`src/rtl/cpu_bus_pkg.sv`:
```
`default_nettype none
// =============================================================================
// cpu_bus_pkg: shared bus-cycle state encoding and captured request record
// Revision: 1.0
// =============================================================================
package cpu_bus_pkg;

  localparam int CPU_BUS_ADDR_WIDTH = 20;
  localparam int CPU_BUS_DATA_WIDTH = 8;

  typedef logic [2:0] cpu_bus_state_t;

  localparam logic [2:0] ST_IDLE = 3'd0;
  localparam logic [2:0] ST_T1   = 3'd1;
  localparam logic [2:0] ST_T2   = 3'd2;
  localparam logic [2:0] ST_T3   = 3'd3;
  localparam logic [2:0] ST_TW   = 3'd4;
  localparam logic [2:0] ST_T4   = 3'd5;
  localparam logic [2:0] ST_HOLD = 3'd6;

  // Request fields are held at the package widths; wider instances truncate.
  typedef struct packed {
    logic                          io;
    logic                          write;
    logic [CPU_BUS_ADDR_WIDTH-1:0] address;
    logic [CPU_BUS_DATA_WIDTH-1:0] wdata;
  } cpu_bus_req_t;

  function automatic logic in_wait_phase(input cpu_bus_state_t s);
    return (s == ST_T3) || (s == ST_TW);
  endfunction

endpackage
`default_nettype wire

```
`src/rtl/cpu_bus_cycle_generator.sv`:
```
`default_nettype none
// =============================================================================
// cpu_bus_cycle_generator: 8088-style bus initiator (T1-T4, TW, HOLD/HLDA).
// BUS_IO_WAIT_EN adds IO_WAIT_STATES forced TW states to I/O cycles.
// Revision: 1.0
// =============================================================================
module cpu_bus_cycle_generator
  import cpu_bus_pkg::*;
#(
  parameter int ADDR_WIDTH     = CPU_BUS_ADDR_WIDTH,
  parameter int DATA_WIDTH     = CPU_BUS_DATA_WIDTH,
  parameter int IO_WAIT_STATES = 1
) (
  input  logic                  clock,
  input  logic                  reset,
  input  logic                  cpu_clock_posedge,
  input  logic                  cpu_clock_negedge,
  input  logic                  req,
  input  logic                  req_io,
  input  logic                  req_write,
  input  logic [ADDR_WIDTH-1:0] req_address,
  input  logic [DATA_WIDTH-1:0] req_wdata,
  output logic                  ack,
  output logic [DATA_WIDTH-1:0] rdata,
  input  logic                  READY,
  input  logic                  HOLD,
  output logic                  HLDA,
  output logic                  ALE,
  output logic                  RD_N,
  output logic                  WR_N,
  output logic                  IO_OR_M,
  output logic                  DT_OR_R,
  output logic                  DEN_N,
  output logic [ADDR_WIDTH-1:0] address_out,
  output logic [DATA_WIDTH-1:0] data_out,
  input  logic [DATA_WIDTH-1:0] data_in,
  output logic                  bus_oe
);

  cpu_bus_state_t        state_q, state_d;
  cpu_bus_req_t          req_q, req_d;
  logic                  ack_q, ack_d;
  logic [DATA_WIDTH-1:0] rdata_q, rdata_d;
  logic                  hlda_q, hlda_d;
  logic                  ale_q, ale_d;
  logic                  rd_n_q, rd_n_d;
  logic                  wr_n_q, wr_n_d;
  logic                  dt_or_r_q, dt_or_r_d;
  logic                  den_n_q, den_n_d;
  logic                  bus_oe_q, bus_oe_d;
  logic                  ready_q, ready_d;
  logic                  start_cycle;
  logic                  enter_hold;
  logic                  forced_wait;

`ifdef BUS_IO_WAIT_EN
  localparam int WAIT_CNT_W = (IO_WAIT_STATES > 1) ? $clog2(IO_WAIT_STATES + 1) : 1;

  logic [WAIT_CNT_W-1:0] wait_cnt_q, wait_cnt_d;

  assign forced_wait = (wait_cnt_q != '0);

  always_ff @(posedge clock or posedge reset) begin
    if (reset) begin
      wait_cnt_q <= '0;
    end else begin
      wait_cnt_q <= wait_cnt_d;
    end
  end

  always_comb begin
    wait_cnt_d = wait_cnt_q;
    if (cpu_clock_negedge) begin
      if (start_cycle) begin
        wait_cnt_d = req_io ? WAIT_CNT_W'(IO_WAIT_STATES) : '0;
      end else if (in_wait_phase(state_q) && forced_wait) begin
        wait_cnt_d = wait_cnt_q - 1'b1;
      end
    end
  end
`else
  assign forced_wait = 1'b0;

  // The forced-wait count only matters when the I/O wait feature is built in.
  if (IO_WAIT_STATES < 0) begin : g_io_wait_unused
  end
`endif

  always_comb begin
    state_d     = state_q;
    req_d       = req_q;
    ack_d       = 1'b0;
    rdata_d     = rdata_q;
    hlda_d      = hlda_q;
    ale_d       = ale_q;
    rd_n_d      = rd_n_q;
    wr_n_d      = wr_n_q;
    dt_or_r_d   = dt_or_r_q;
    den_n_d     = den_n_q;
    bus_oe_d    = bus_oe_q;
    ready_d     = ready_q;
    start_cycle = 1'b0;
    enter_hold  = 1'b0;

    // A coincident posedge enable is ignored: the negedge action wins.
    if (cpu_clock_negedge) begin
      case (state_q)
        ST_IDLE: begin
          if (HOLD) begin
            enter_hold = 1'b1;
          end else if (req) begin
            start_cycle = 1'b1;
          end
        end
        ST_T1: begin
          state_d = ST_T2;
          ale_d   = 1'b0;
          den_n_d = 1'b0;
          if (req_q.write) begin
            wr_n_d = 1'b0;
          end else begin
            rd_n_d = 1'b0;
          end
        end
        ST_T2: begin
          state_d = ST_T3;
          ready_d = 1'b0;
        end
        ST_T3, ST_TW: begin
          if (forced_wait) begin
            state_d = ST_TW;
            ready_d = 1'b0;
          end else if (ready_q) begin
            state_d = ST_T4;
            rd_n_d  = 1'b1;
            wr_n_d  = 1'b1;
            ack_d   = 1'b1;
            if (!req_q.write) begin
              rdata_d = data_in;
            end
          end else begin
            state_d = ST_TW;
            ready_d = 1'b0;
          end
        end
        ST_T4: begin
          den_n_d = 1'b1;
          if (HOLD) begin
            enter_hold = 1'b1;
          end else if (req) begin
            start_cycle = 1'b1;
          end else begin
            state_d   = ST_IDLE;
            dt_or_r_d = 1'b1;
          end
        end
        ST_HOLD: begin
          if (!HOLD) begin
            state_d  = ST_IDLE;
            hlda_d   = 1'b0;
            bus_oe_d = 1'b1;
          end
        end
        default: begin
          state_d = ST_IDLE;
        end
      endcase

      if (enter_hold) begin
        state_d  = ST_HOLD;
        hlda_d   = 1'b1;
        bus_oe_d = 1'b0;
        ale_d    = 1'b0;
        rd_n_d   = 1'b1;
        wr_n_d   = 1'b1;
        den_n_d  = 1'b1;
      end

      if (start_cycle) begin
        state_d       = ST_T1;
        req_d.io      = req_io;
        req_d.write   = req_write;
        req_d.address = CPU_BUS_ADDR_WIDTH'(req_address);
        req_d.wdata   = CPU_BUS_DATA_WIDTH'(req_wdata);
        ale_d         = 1'b1;
        dt_or_r_d     = req_write;
      end
    end else if (cpu_clock_posedge) begin
      if (state_q == ST_T1) begin
        ale_d = 1'b0;
      end
      if (state_q == ST_T4) begin
        den_n_d = 1'b1;
      end
      if (in_wait_phase(state_q)) begin
        ready_d = READY;
      end
    end
  end

  always_ff @(posedge clock or posedge reset) begin
    if (reset) begin
      state_q   <= ST_IDLE;
      req_q     <= '0;
      ack_q     <= 1'b0;
      rdata_q   <= '0;
      hlda_q    <= 1'b0;
      ale_q     <= 1'b0;
      rd_n_q    <= 1'b1;
      wr_n_q    <= 1'b1;
      dt_or_r_q <= 1'b1;
      den_n_q   <= 1'b1;
      bus_oe_q  <= 1'b1;
      ready_q   <= 1'b0;
    end else begin
      state_q   <= state_d;
      req_q     <= req_d;
      ack_q     <= ack_d;
      rdata_q   <= rdata_d;
      hlda_q    <= hlda_d;
      ale_q     <= ale_d;
      rd_n_q    <= rd_n_d;
      wr_n_q    <= wr_n_d;
      dt_or_r_q <= dt_or_r_d;
      den_n_q   <= den_n_d;
      bus_oe_q  <= bus_oe_d;
      ready_q   <= ready_d;
    end
  end

  assign ack         = ack_q;
  assign rdata       = rdata_q;
  assign HLDA        = hlda_q;
  assign ALE         = ale_q;
  assign RD_N        = rd_n_q;
  assign WR_N        = wr_n_q;
  assign IO_OR_M     = req_q.io;
  assign DT_OR_R     = dt_or_r_q;
  assign DEN_N       = den_n_q;
  assign address_out = ADDR_WIDTH'(req_q.address);
  assign data_out    = DATA_WIDTH'(req_q.wdata);
  assign bus_oe      = bus_oe_q;

endmodule
`default_nettype wire

```
`config.mk`:
```
export PLATFORM = asap7
export DESIGN_NAME = cpu_bus_cycle_generator
export DESIGN_NICKNAME = d
export VERILOG_FILES = /design/src/rtl/cpu_bus_pkg.sv /design/src/rtl/cpu_bus_cycle_generator.sv
export SDC_FILE = /design/constraint.sdc
export NUM_CORES = 1
export LEC_CHECK = 0
export ABC_AREA = 1
export BUFFER_PORTS_ARGS = -buffer_cell BUFx2_ASAP7_75t_R
export CORE_UTILIZATION = 57
export CORNER = TC
export CTS_BUF_LIST = BUFx16f_ASAP7_75t_R
export CTS_CLUSTER_DIAMETER = 8
export CTS_CLUSTER_SIZE = 20
export DETAILED_ROUTE_END_ITERATION = 10
export PLACE_DENSITY = 0.94
export SLEW_MARGIN = 30
export SYNTH_ARGS = -nofsm -noshare
export SYNTH_HDL_FRONTEND = slang
export SYNTH_SLANG_ARGS = --single-unit
```
`constraint.sdc`:
```
# times in ps, capacitances in fF
create_clock -name clock -period 740 [get_ports clock]
set_input_delay 74 -clock clock [delete_from_list [all_inputs] [get_ports clock]]
set_output_delay 74 -clock clock [all_outputs]
set_load 2 [all_outputs]
```
==> key figures, run 1 <==
Synthesis
  • Top cells by instance count after synthesis: 53 x INVx1, 50 x DFFASRHQNx1, 35 x AO21x1, 35 x BUFx2, 30 x AND3x1
  • Ys async rst share: 100%
  • Dominant synthesized flop cell: DFFASRHQNx1
  • Netlist cell types: 25
  • Synth top area share: 48.9%
  • Most numerous cell in the Yosys netlist: INVx1
  • Flops & latches, synth: 50
  • Mapped Cells: 286
  • Avg Cell Area, Syn: between 0.1 and 0.15 sq um
  • Synth warnings: 1
  • Mapped cell area: approximately 39 sq um
  • Synth area leaders: DFFASRHQNx1 49%, AO21x1 7.9%, AND3x1 6.8%, BUFx2 6.6%, INVx1 6.0%
  • Sequential area share after synthesis: around half
  • Leading area contributor after synthesis: DFFASRHQNx1

Floorplan
  • Initial Util: 58.3%
  • Chip Height: 10.2 um
  • Die X: 10.2 um
  • Core area: approximately 66 sq um
  • FP Rows: 30
  • Num ports: 90
  • DIE AREA: approximately 110 sq um

Worst setup path
  • WP data required: about 760 ps
  • CP Launch Type: flip-flop
  • Worst R2R Path Depth: 8
  • Critical path arrival: 417 ps
  • Worst-path maximum fanout: 31
  • Critical path class: reg2reg
  • Critical path capture point type: flip-flop

STA
  • Final setup violation count: 0
  • Clock skew: between 2 and 2.5 ps
  • Fin. Hold Viols: 0
  • Period utilization: 53.9%
  • WHS: 51.2 ps
  • Maximum clock rate: between 2000 and 3000 MHz
  • Final Max Tran Viols: 0
  • RSZ-0062 raised after global routing: false
  • Setup_tns: 0 ps
  • Worst Max-Slew Pin Slew: 151 ps
  • Min cycle time layout: between 300 and 400 ps
  • Slew headroom: 52.9%

Route
  • M3 wire length: ~360 um
  • M2 Wirelength: 227 um
  • Wire length on M4: approximately 100 um
  • Post-route DRC: 0
  • Drt wl/cell: 1.62 um
  • Iter 0 DRT Violations: 28
  • Routed Antenna Nets: 0
  • Via count: 2724
  • Vias per inst: 6.01
  • Drt pass-1 iters: 2
  • Top Metal Used: M5
  • Final wirelength: 736 um

Clocking
  • TritonCTS Sinks: 50
  • CTS Hold Buffers Added: 0
  • Latest clock arrival within the worst-skew pair: ~40 ps
  • CTS tree: done
  • H-tree levels: 2
  • Clock-pin slew on the worst setup and hold paths: 12 ps
  • Postcts setup bufs: 0
  • Post-cts resize count: 0
  • CTS Buffer Depth: 2
  • Total CTS buffers: 5
  • Root buf cell: BUFx16f

Final layout
  • Final #Nets: 438
  • Multi-input gate area: 13.5 sq um
  • Register area: around 19 sq um
  • Fillers: 357
  • Layout cell share with drive strength beyond 1: 29.5%
  • P&R area growth vs syn: 23.5%
  • Ant diodes: 0

Hold path
  • Hold Crit Class: in2async

Place
  • RD Place Congestion: between 0.5 and 0.6
  • IO buf count: just under 90
  • DPL Wire Length: 586 um

Run status
  • Status: finished, final reports clean

Run
  • Max cap viols: 0

GRT
  • Vias in the first global route: 2590
  • Gr usage total: 8.84%
  • Grt total ovfl: 0
  • Pin count of the biggest net entering global routing: 51
  • First-pass GRT wire length: 1.17 mm

Power
  • Leakage power: about 34 nW
  • Pwr Density: 8390 nW/um^2
  • Peak supply drop: 0.00218 V
## layout by cell type, fill, tap and decap left out
| cell | netlist | final |
|---|---|---|
| NAND3x2 | 1 | 1 |
| BUFx6f | 1 | 2 |
| INVx2 | 2 | 3 |
| NOR2x1 | 17 | 17 |
| OR3x1 | 3 | 3 |
| AND4x1 | 2 | 2 |
| NAND2x2 | 2 | 2 |
| OAI21x1 | 11 | 11 |
| DFFASRHQNx1 | 50 | 50 |
| AND2x2 | 2 | 2 |
| AOI21x1 | 15 | 15 |
| OR2x2 | 1 | 1 |
| AND3x1 | 30 | 30 |
| INVx6 | 1 | 1 |
| BUFx2 | 35 | 89 |
| AO21x1 | 35 | 35 |
| NOR2x2 | 3 | 3 |
| INVx4 | 0 | 1 |
| NAND3x1 | 1 | 1 |
| BUFx10 | 0 | 1 |
| NAND2x1 | 10 | 10 |
| TIEHIx1 | 1 | 50 |
| INVx1 | 53 | 53 |
| AND2x4 | 2 | 2 |
| BUFx16f | 0 | 5 |
| OA21x2 | 2 | 2 |
| BUFx12 | 0 | 1 |
## power breakdown
| part | leakage, nW | switching, mW | internal (mW) | total, mW |
|---|---|---|---|---|
| registers | 8.71 | 0.0248 | 0.131 | 0.156 |
| clock network | 2.69 | 0.0286 | 0.0476 | 0.0762 |
| logic | 22.2 | 0.0929 | 0.0763 | 0.169 |
| total | 33.6 | 0.146 | 0.255 | 0.402 |
## final timing paths
kind	to	from	slack [ps]
worst max-delay path	req_q[28]	state_q[0]	341
worst min-delay path	address_out[10]	reset	51
worst max register to register	req_q[28]	state_q[0]	341
worst min register to register	HLDA	HLDA	58
max in group asynchronous	data_out[5]	reset	582
min in group clock	rdata[0]	data_in[0]	55
## per-stage QoR
stage / cell area, sq um / instances / setup WS, ps / total power [mW] / util (%)
3_3_place_gp: 45.4 / 442 / 323 / 0.321 / 68.3
5_1_grt: 47.9 / 453 / 326 / 0.416 / 72.0
2_1_floorplan: 40.9 / 335 / 467 / 0.302 / -
4_1_cts: 47.2 / 449 / 314 / 0.402 / 70.9
6_report: 47.9 / 453 / 341 / 0.402 / 72.0
3_5_place_dp: 45.4 / 442 / 313 / 0.325 / 68.3
## worst max-delay path: stages, from the launching register on
cell	delay, ps
DFFASRHQNx1	98
INVx2	27
NAND3x2	29
AOI21x1	45
BUFx6f	37
AND2x2	25
INVx2	49
NOR2x1	37
AOI21x1	19
## final cells by class
| cell class | count | area share, % |
|---|---|---|
| flip-flops and latches | 50 | 39.6 |
| multi-input cells | 137 | 28.2 |
| repair buffers | 93 | 15.1 |
| inverters | 56 | 5.36 |
| tie cells | 50 | 4.57 |
| well taps | 60 | 3.65 |
| clock buffers | 5 | 3.35 |
| clock inverters | 2 | 0.274 |
## metal layers
metal | up-vias | GRT usage, %
M2 | 1448 | 18.5
M4 | 48 | 3.50
M7 | - | 0
M1 | 1022 | -
M3 | 206 | 18.4
M6 | 0 | 0
M5 | 0 | 2.82
## registers in the layout, indices dropped and copies added, names as in the netlist
register and count:
ack 1, req_q 1, IO_OR_M 1, rdata 8, WR_N 1, DEN_N 1
ready_q 1, state_q 3, data_out 8, HLDA 1, RD_N 1, address_out 20
DT_OR_R 1, bus_oe 1, ALE 1
## cells by family (layout without fill, tap and decap cells)
logic type             after synthesis  after routing  synth area share, %
AO/OA/AOI/OAI                       63             63                 16.2
buffers and inverters               98            156                 16.2
flip-flops                          50             50                 48.9
other                                1             50                0.113
AND/OR/NAND/NOR                     74             74                 18.5
No activity file was read; power rests on OpenSTA's default activity.
==> run 2, diff against run 1 <==
CORE_UTILIZATION = 48   (was 57)
PLACE_DENSITY = 0.85   (was 0.94)
clock period = 350 ps   (was 740 ps; I/O delays follow)
==> key figures, run 2 (synthesized netlist as in run 1, its figures left out) <==
Run
  • Max cap viols: 0

STA
  • Maximum clock rate: 3240 MHz
  • Clock skew: 1.99 ps
  • Final setup violation count: 0
  • Worst Max-Slew Pin Slew: between 150 and 200 ps
  • WHS: 14.9 ps
  • Slew headroom: 38.2%
  • Fin. Hold Viols: 0
  • Final setup margin: 41.2 ps
  • Min cycle time layout: just over 300 ps
  • Setup_tns: 0 ps
  • RSZ-0062 raised after global routing: false
  • Period utilization: 88.2%
  • Final Max Tran Viols: 0

Clocking
  • Root buf cell: BUFx16f
  • CTS Buffer Depth: 2
  • CTS tree: done
  • H-tree levels: 2
  • Total CTS buffers: 5
  • CTS Hold Buffers Added: 0
  • TritonCTS Sinks: 50
  • Post-cts resize count: 0
  • Latest clock arrival within the worst-skew pair: 40 ps
  • Postcts setup bufs: 0
  • Clock-pin slew on the worst setup and hold paths: 12 ps

Floorplan
  • DIE AREA: between 100 and 150 sq um
  • Die X: 11.0 um
  • Initial Util: approximately half
  • FP Rows: 32
  • Num ports: 90
  • Core area: 77.0 sq um
  • Chip Height: 11.0 um

Worst setup path
  • Worst-path maximum fanout: 20
  • Critical path capture point type: flip-flop
  • Worst r2r src: state_q[0]
  • Worst r2r dst: data_out[0]
  • Critical path class: reg2reg
  • Worst setup endpoint: data_out[0]
  • WP data required: 372 ps
  • CP Launch Type: flip-flop
  • Critical path arrival: 331 ps
  • Crit path launch: state_q[0]
  • Worst R2R Path Depth: 7
  • Worst R2R Setup Slack: approximately 40 ps

Power
  • Clock power frac: 19.6%
  • Sw Share: 36.7%
  • Internal power: 0.542 mW
  • Peak supply drop: 0.00425 V
  • Psw: 0.314 mW
  • Pwr Density: approximately 18000 nW/um^2
  • Pwr Total: 0.856 mW
  • Combinational power share: 42.5%
  • Leakage power: 33.4 nW
  • Sequential power share: 37.9%

Route
  • Final wirelength: between 700 and 800 um
  • Routed Antenna Nets: 0
  • Drt wl/cell: 1.65 um
  • Drt pass-1 iters: 3
  • Via count: between 2000 and 3000
  • Post-route DRC: 0
  • Vias per inst: a little under 6
  • Iter 0 DRT Violations: 84

Final layout
  • Ant diodes: 0
  • Final #Nets: 440
  • Most frequent cells in the layout: 89 x BUFx2, 52 x INVx1, 50 x DFFASRHQNx1, 50 x TIEHIx1, 35 x AO21x1
  • Commonest non-fill, non-tap cell in the layout: BUFx2
  • Layout cell share with drive strength beyond 1: 30.3%
  • Post-layout util: between 60% and 70%
  • Max reg flops: 20
  • P&R area growth vs syn: 23.6%

Place
  • RD Place Congestion: 0.513
  • Place WS: 38.2 ps
  • IO buf count: 89
  • DPL Wire Length: 588 um

Hold path
  • Hold Path Origin: data_in[0]
  • Hold Crit Class: in2reg

GRT
  • Gr usage total: 7.72%
  • First-pass GRT wire length: 1.22 mm
  • Grt total ovfl: 0
  • Pin count of the biggest net entering global routing: 44
  • Vias in the first global route: about 2600

Run status
  • Status: finished, final reports clean
run 2: cell types whose count changed in the layout (fill, tap and decap cells not counted), sizes merged:
| cell | before | now |
|---|---|---|
| BUF | 98 | 100 |
| INV | 58 | 59 |
run 2: critical path, stage by stage, from the launching register on:
cell,delay [ps]
DFFASRHQNx1,98
INVx2,28
NAND3x2,29
AOI21x1,19
AND2x2,26
INVx2,26
BUFx6f,33
AO21x1,24
run 2: layer usage:
metal	vias to the layer above	wire (um)	share of wire [%]	GRT usage, %
M6	0	0	0	0
M3	205	357	47	15.0
M1	1027	-	-	-
M2	1452	274	36	17.3
M5	0	36	4.7	2.81
M4	47	90	12	2.94
M7	-	0	0	0
run 2: worst min-delay path by stage:
stage,to,slack (ps),depth (start not counted)
after global placement,rdata[6],57,1
after CTS,rdata[0],15,3
after global routing,rdata[0],15,3
after detailed placement,HLDA,58,1
after floorplan,rdata[0],39,2
final,rdata[0],15,3
run 2: power by group through the flow:
stage          sequential (mW)  combinational (mW)  clock (mW)
6_report                 0.324               0.364       0.168
5_1_grt                  0.329               0.382       0.175
4_1_cts                  0.325               0.366       0.169
3_5_place_dp             0.329               0.364           0
3_3_place_gp             0.326               0.359           0
2_1_floorplan            0.314               0.325           0
run 2: layout make-up:
class	count	area, sq um
Sequential cell	50	19.0
Tie cell	50	2.19
Timing Repair Buffer	95	7.07
Fill cell	421	29.0
Clock inverter	3	0.219
Multi-Input combinational cell	137	13.5
Tap cell	64	1.87
Inverter	56	2.57
Clock buffer	5	1.60
run 2: stage by stage:
step | instances | cell area (sq um)
floorplan | 335 | 40.9
global placement | 452 | 46.1
detailed placement | 452 | 46.1
CTS | 460 | 48.0
global route | 460 | 48.0
finish | 460 | 48.0
==> run 3, diff against run 2 <==
SETUP_SLACK_MARGIN = 50.0   (was default)
SKIP_CTS_REPAIR_TIMING = 1   (was default)
==> key figures, run 3 (synthesized netlist as in run 1, its figures left out) <==
Power
  • Internal power: 0.550 mW
  • Psw: 0.317 mW
  • Peak supply drop: 0.00440 V
  • Pwr Density: 17900 nW/um^2
  • Combinational power share: 44.1%
  • Sequential power share: 36.5%
  • Pwr Total: 0.867 mW
  • Clock power frac: 19.4%
  • Sw Share: approximately 37%
  • Leakage power: 34.0 nW

Final layout
  • Post-layout util: a little over three fifths
  • Commonest non-fill, non-tap cell in the layout: BUFx2
  • Most frequent cells in the layout: 89 x BUFx2, 52 x INVx1, 50 x DFFASRHQNx1, 50 x TIEHIx1, 35 x AO21x1
  • Multi-input gate area: 13.5 sq um
  • Ant diodes: 0
  • Register area: 19.0 sq um
  • Fillers: 421
  • Final #Nets: 444
  • Fin area: roughly 48 sq um
  • Layout cell share with drive strength beyond 1: between 30% and 40%
  • Max reg flops: 20
  • P&R area growth vs syn: 24.7%
  • Layout Cells excl Fill: between 400 and 500

GRT
  • Vias in the first global route: 2589
  • Gr usage total: ~7.7%
  • Pin count of the biggest net entering global routing: 44
  • First-pass GRT wire length: 1.22 mm
  • Grt total ovfl: 0

STA
  • Worst Max-Slew Pin Slew: 198 ps
  • Final setup margin: 63.1 ps
  • Maximum clock rate: 3490 MHz
  • Fin. Hold Viols: 0
  • Clock skew: 2.09 ps
  • Slew headroom: between 30% and 40%
  • RSZ-0062 raised after global routing: false
  • WHS: 14.7 ps
  • Setup_tns: 0 ps
  • Final Max Tran Viols: 0
  • Final setup violation count: 0
  • Period utilization: around four fifths
  • Min cycle time layout: between 200 and 300 ps

Route
  • Post-route DRC: 0
  • Drt pass-1 iters: 3
  • Iter 0 DRT Violations: between 60 and 70
  • Final wirelength: 762 um
  • Routed Antenna Nets: 0
  • Via count: 2761
  • Vias per inst: 5.95
  • Drt wl/cell: 1.64 um

Clocking
  • TritonCTS Sinks: 50
  • Root buf cell: BUFx16f
  • CTS tree: done
  • Total CTS buffers: 5
  • H-tree levels: 2
  • Clock-pin slew on the worst setup and hold paths: 12 ps
  • Latest clock arrival within the worst-skew pair: 40 ps
  • CTS Buffer Depth: 2

Worst setup path
  • Worst-path maximum fanout: 20
  • WP data required: approximately 370 ps
  • Critical path arrival: 309 ps
  • CP Launch Type: flip-flop
  • Critical path class: reg2reg
  • Critical path capture point type: flip-flop

Floorplan
  • FP Rows: 32
  • Num ports: 90
  • Die X: 11.0 um
  • Initial Util: 50.4%
  • Chip Height: 11.0 um
  • DIE AREA: approximately 120 sq um
  • Core area: about 77 sq um

Place
  • Dpl cells: 452
  • RD Place Congestion: 0.513
  • IO buf count: 89
  • DP Area: 46.1 sq um
  • Place WS: 38.2 ps
  • DPL Wire Length: 588 um

Run status
  • Status: finished, final reports clean

Run
  • Max cap viols: 0

Hold path
  • Hold Crit Class: in2reg
==> run 3: cell types whose count changed in the layout (fill, tap and decap cells not counted) <==
| cell | delta |
|---|---|
| BUFx3 | +3 |
| BUFx6f | +1 |
==> run 3: power by group through the flow <==
| stage | combinational [mW] | sequential, mW | clock [mW] |
|---|---|---|---|
| 2_1_floorplan | 0.325 | 0.314 | 0 |
| 3_3_place_gp | 0.359 | 0.326 | 0 |
| 3_5_place_dp | 0.364 | 0.329 | 0 |
| 4_1_cts | 0.366 | 0.325 | 0.169 |
| 5_1_grt | 0.401 | 0.320 | 0.175 |
| 6_report | 0.382 | 0.316 | 0.168 |
==> run 3: area by class of cell <==
type,count,share of cell area (%)
Clock inverter,3,0.452
Tie cell,50,4.52
Clock buffer,5,3.32
Inverter,56,5.31
Timing Repair Buffer,99,15.5
Sequential cell,50,39.2
Multi-Input combinational cell,137,27.9
Tap cell,64,3.86
==> run 3: critical path: stages (launching register included) <==
cell and delay [ps]:
DFFASRHQNx1 81, BUFx3 39, NAND2x2 20, AOI21x1 13, AND2x2 25, INVx2 26
BUFx6f 33, AO21x1 24
==> run 3: per-layer routing <==
| layer | track usage [%] | wire length (um) | up-vias |
|---|---|---|---|
| M1 | - | - | 1035 |
| M2 | 17.3 | 269 | 1461 |
| M3 | 15.0 | 360 | 218 |
| M4 | 2.94 | 95 | 47 |
| M5 | 2.81 | 36 | 0 |
| M6 | 0 | 0 | 0 |
| M7 | 0 | 0 | - |
==> run 3: worst paths after layout <==
kind	slack, ps	cells past startpoint	end	start
max	63	7	data_out[0]	state_q[2]
min	15	3	rdata[0]	data_in[0]
max reg2reg	63	7	data_out[0]	state_q[2]
min reg2reg	57	1	HLDA	HLDA
max in group asynchronous	215	3	state_q[1]	reset
min in group asynchronous	40	2	address_out[10]	reset
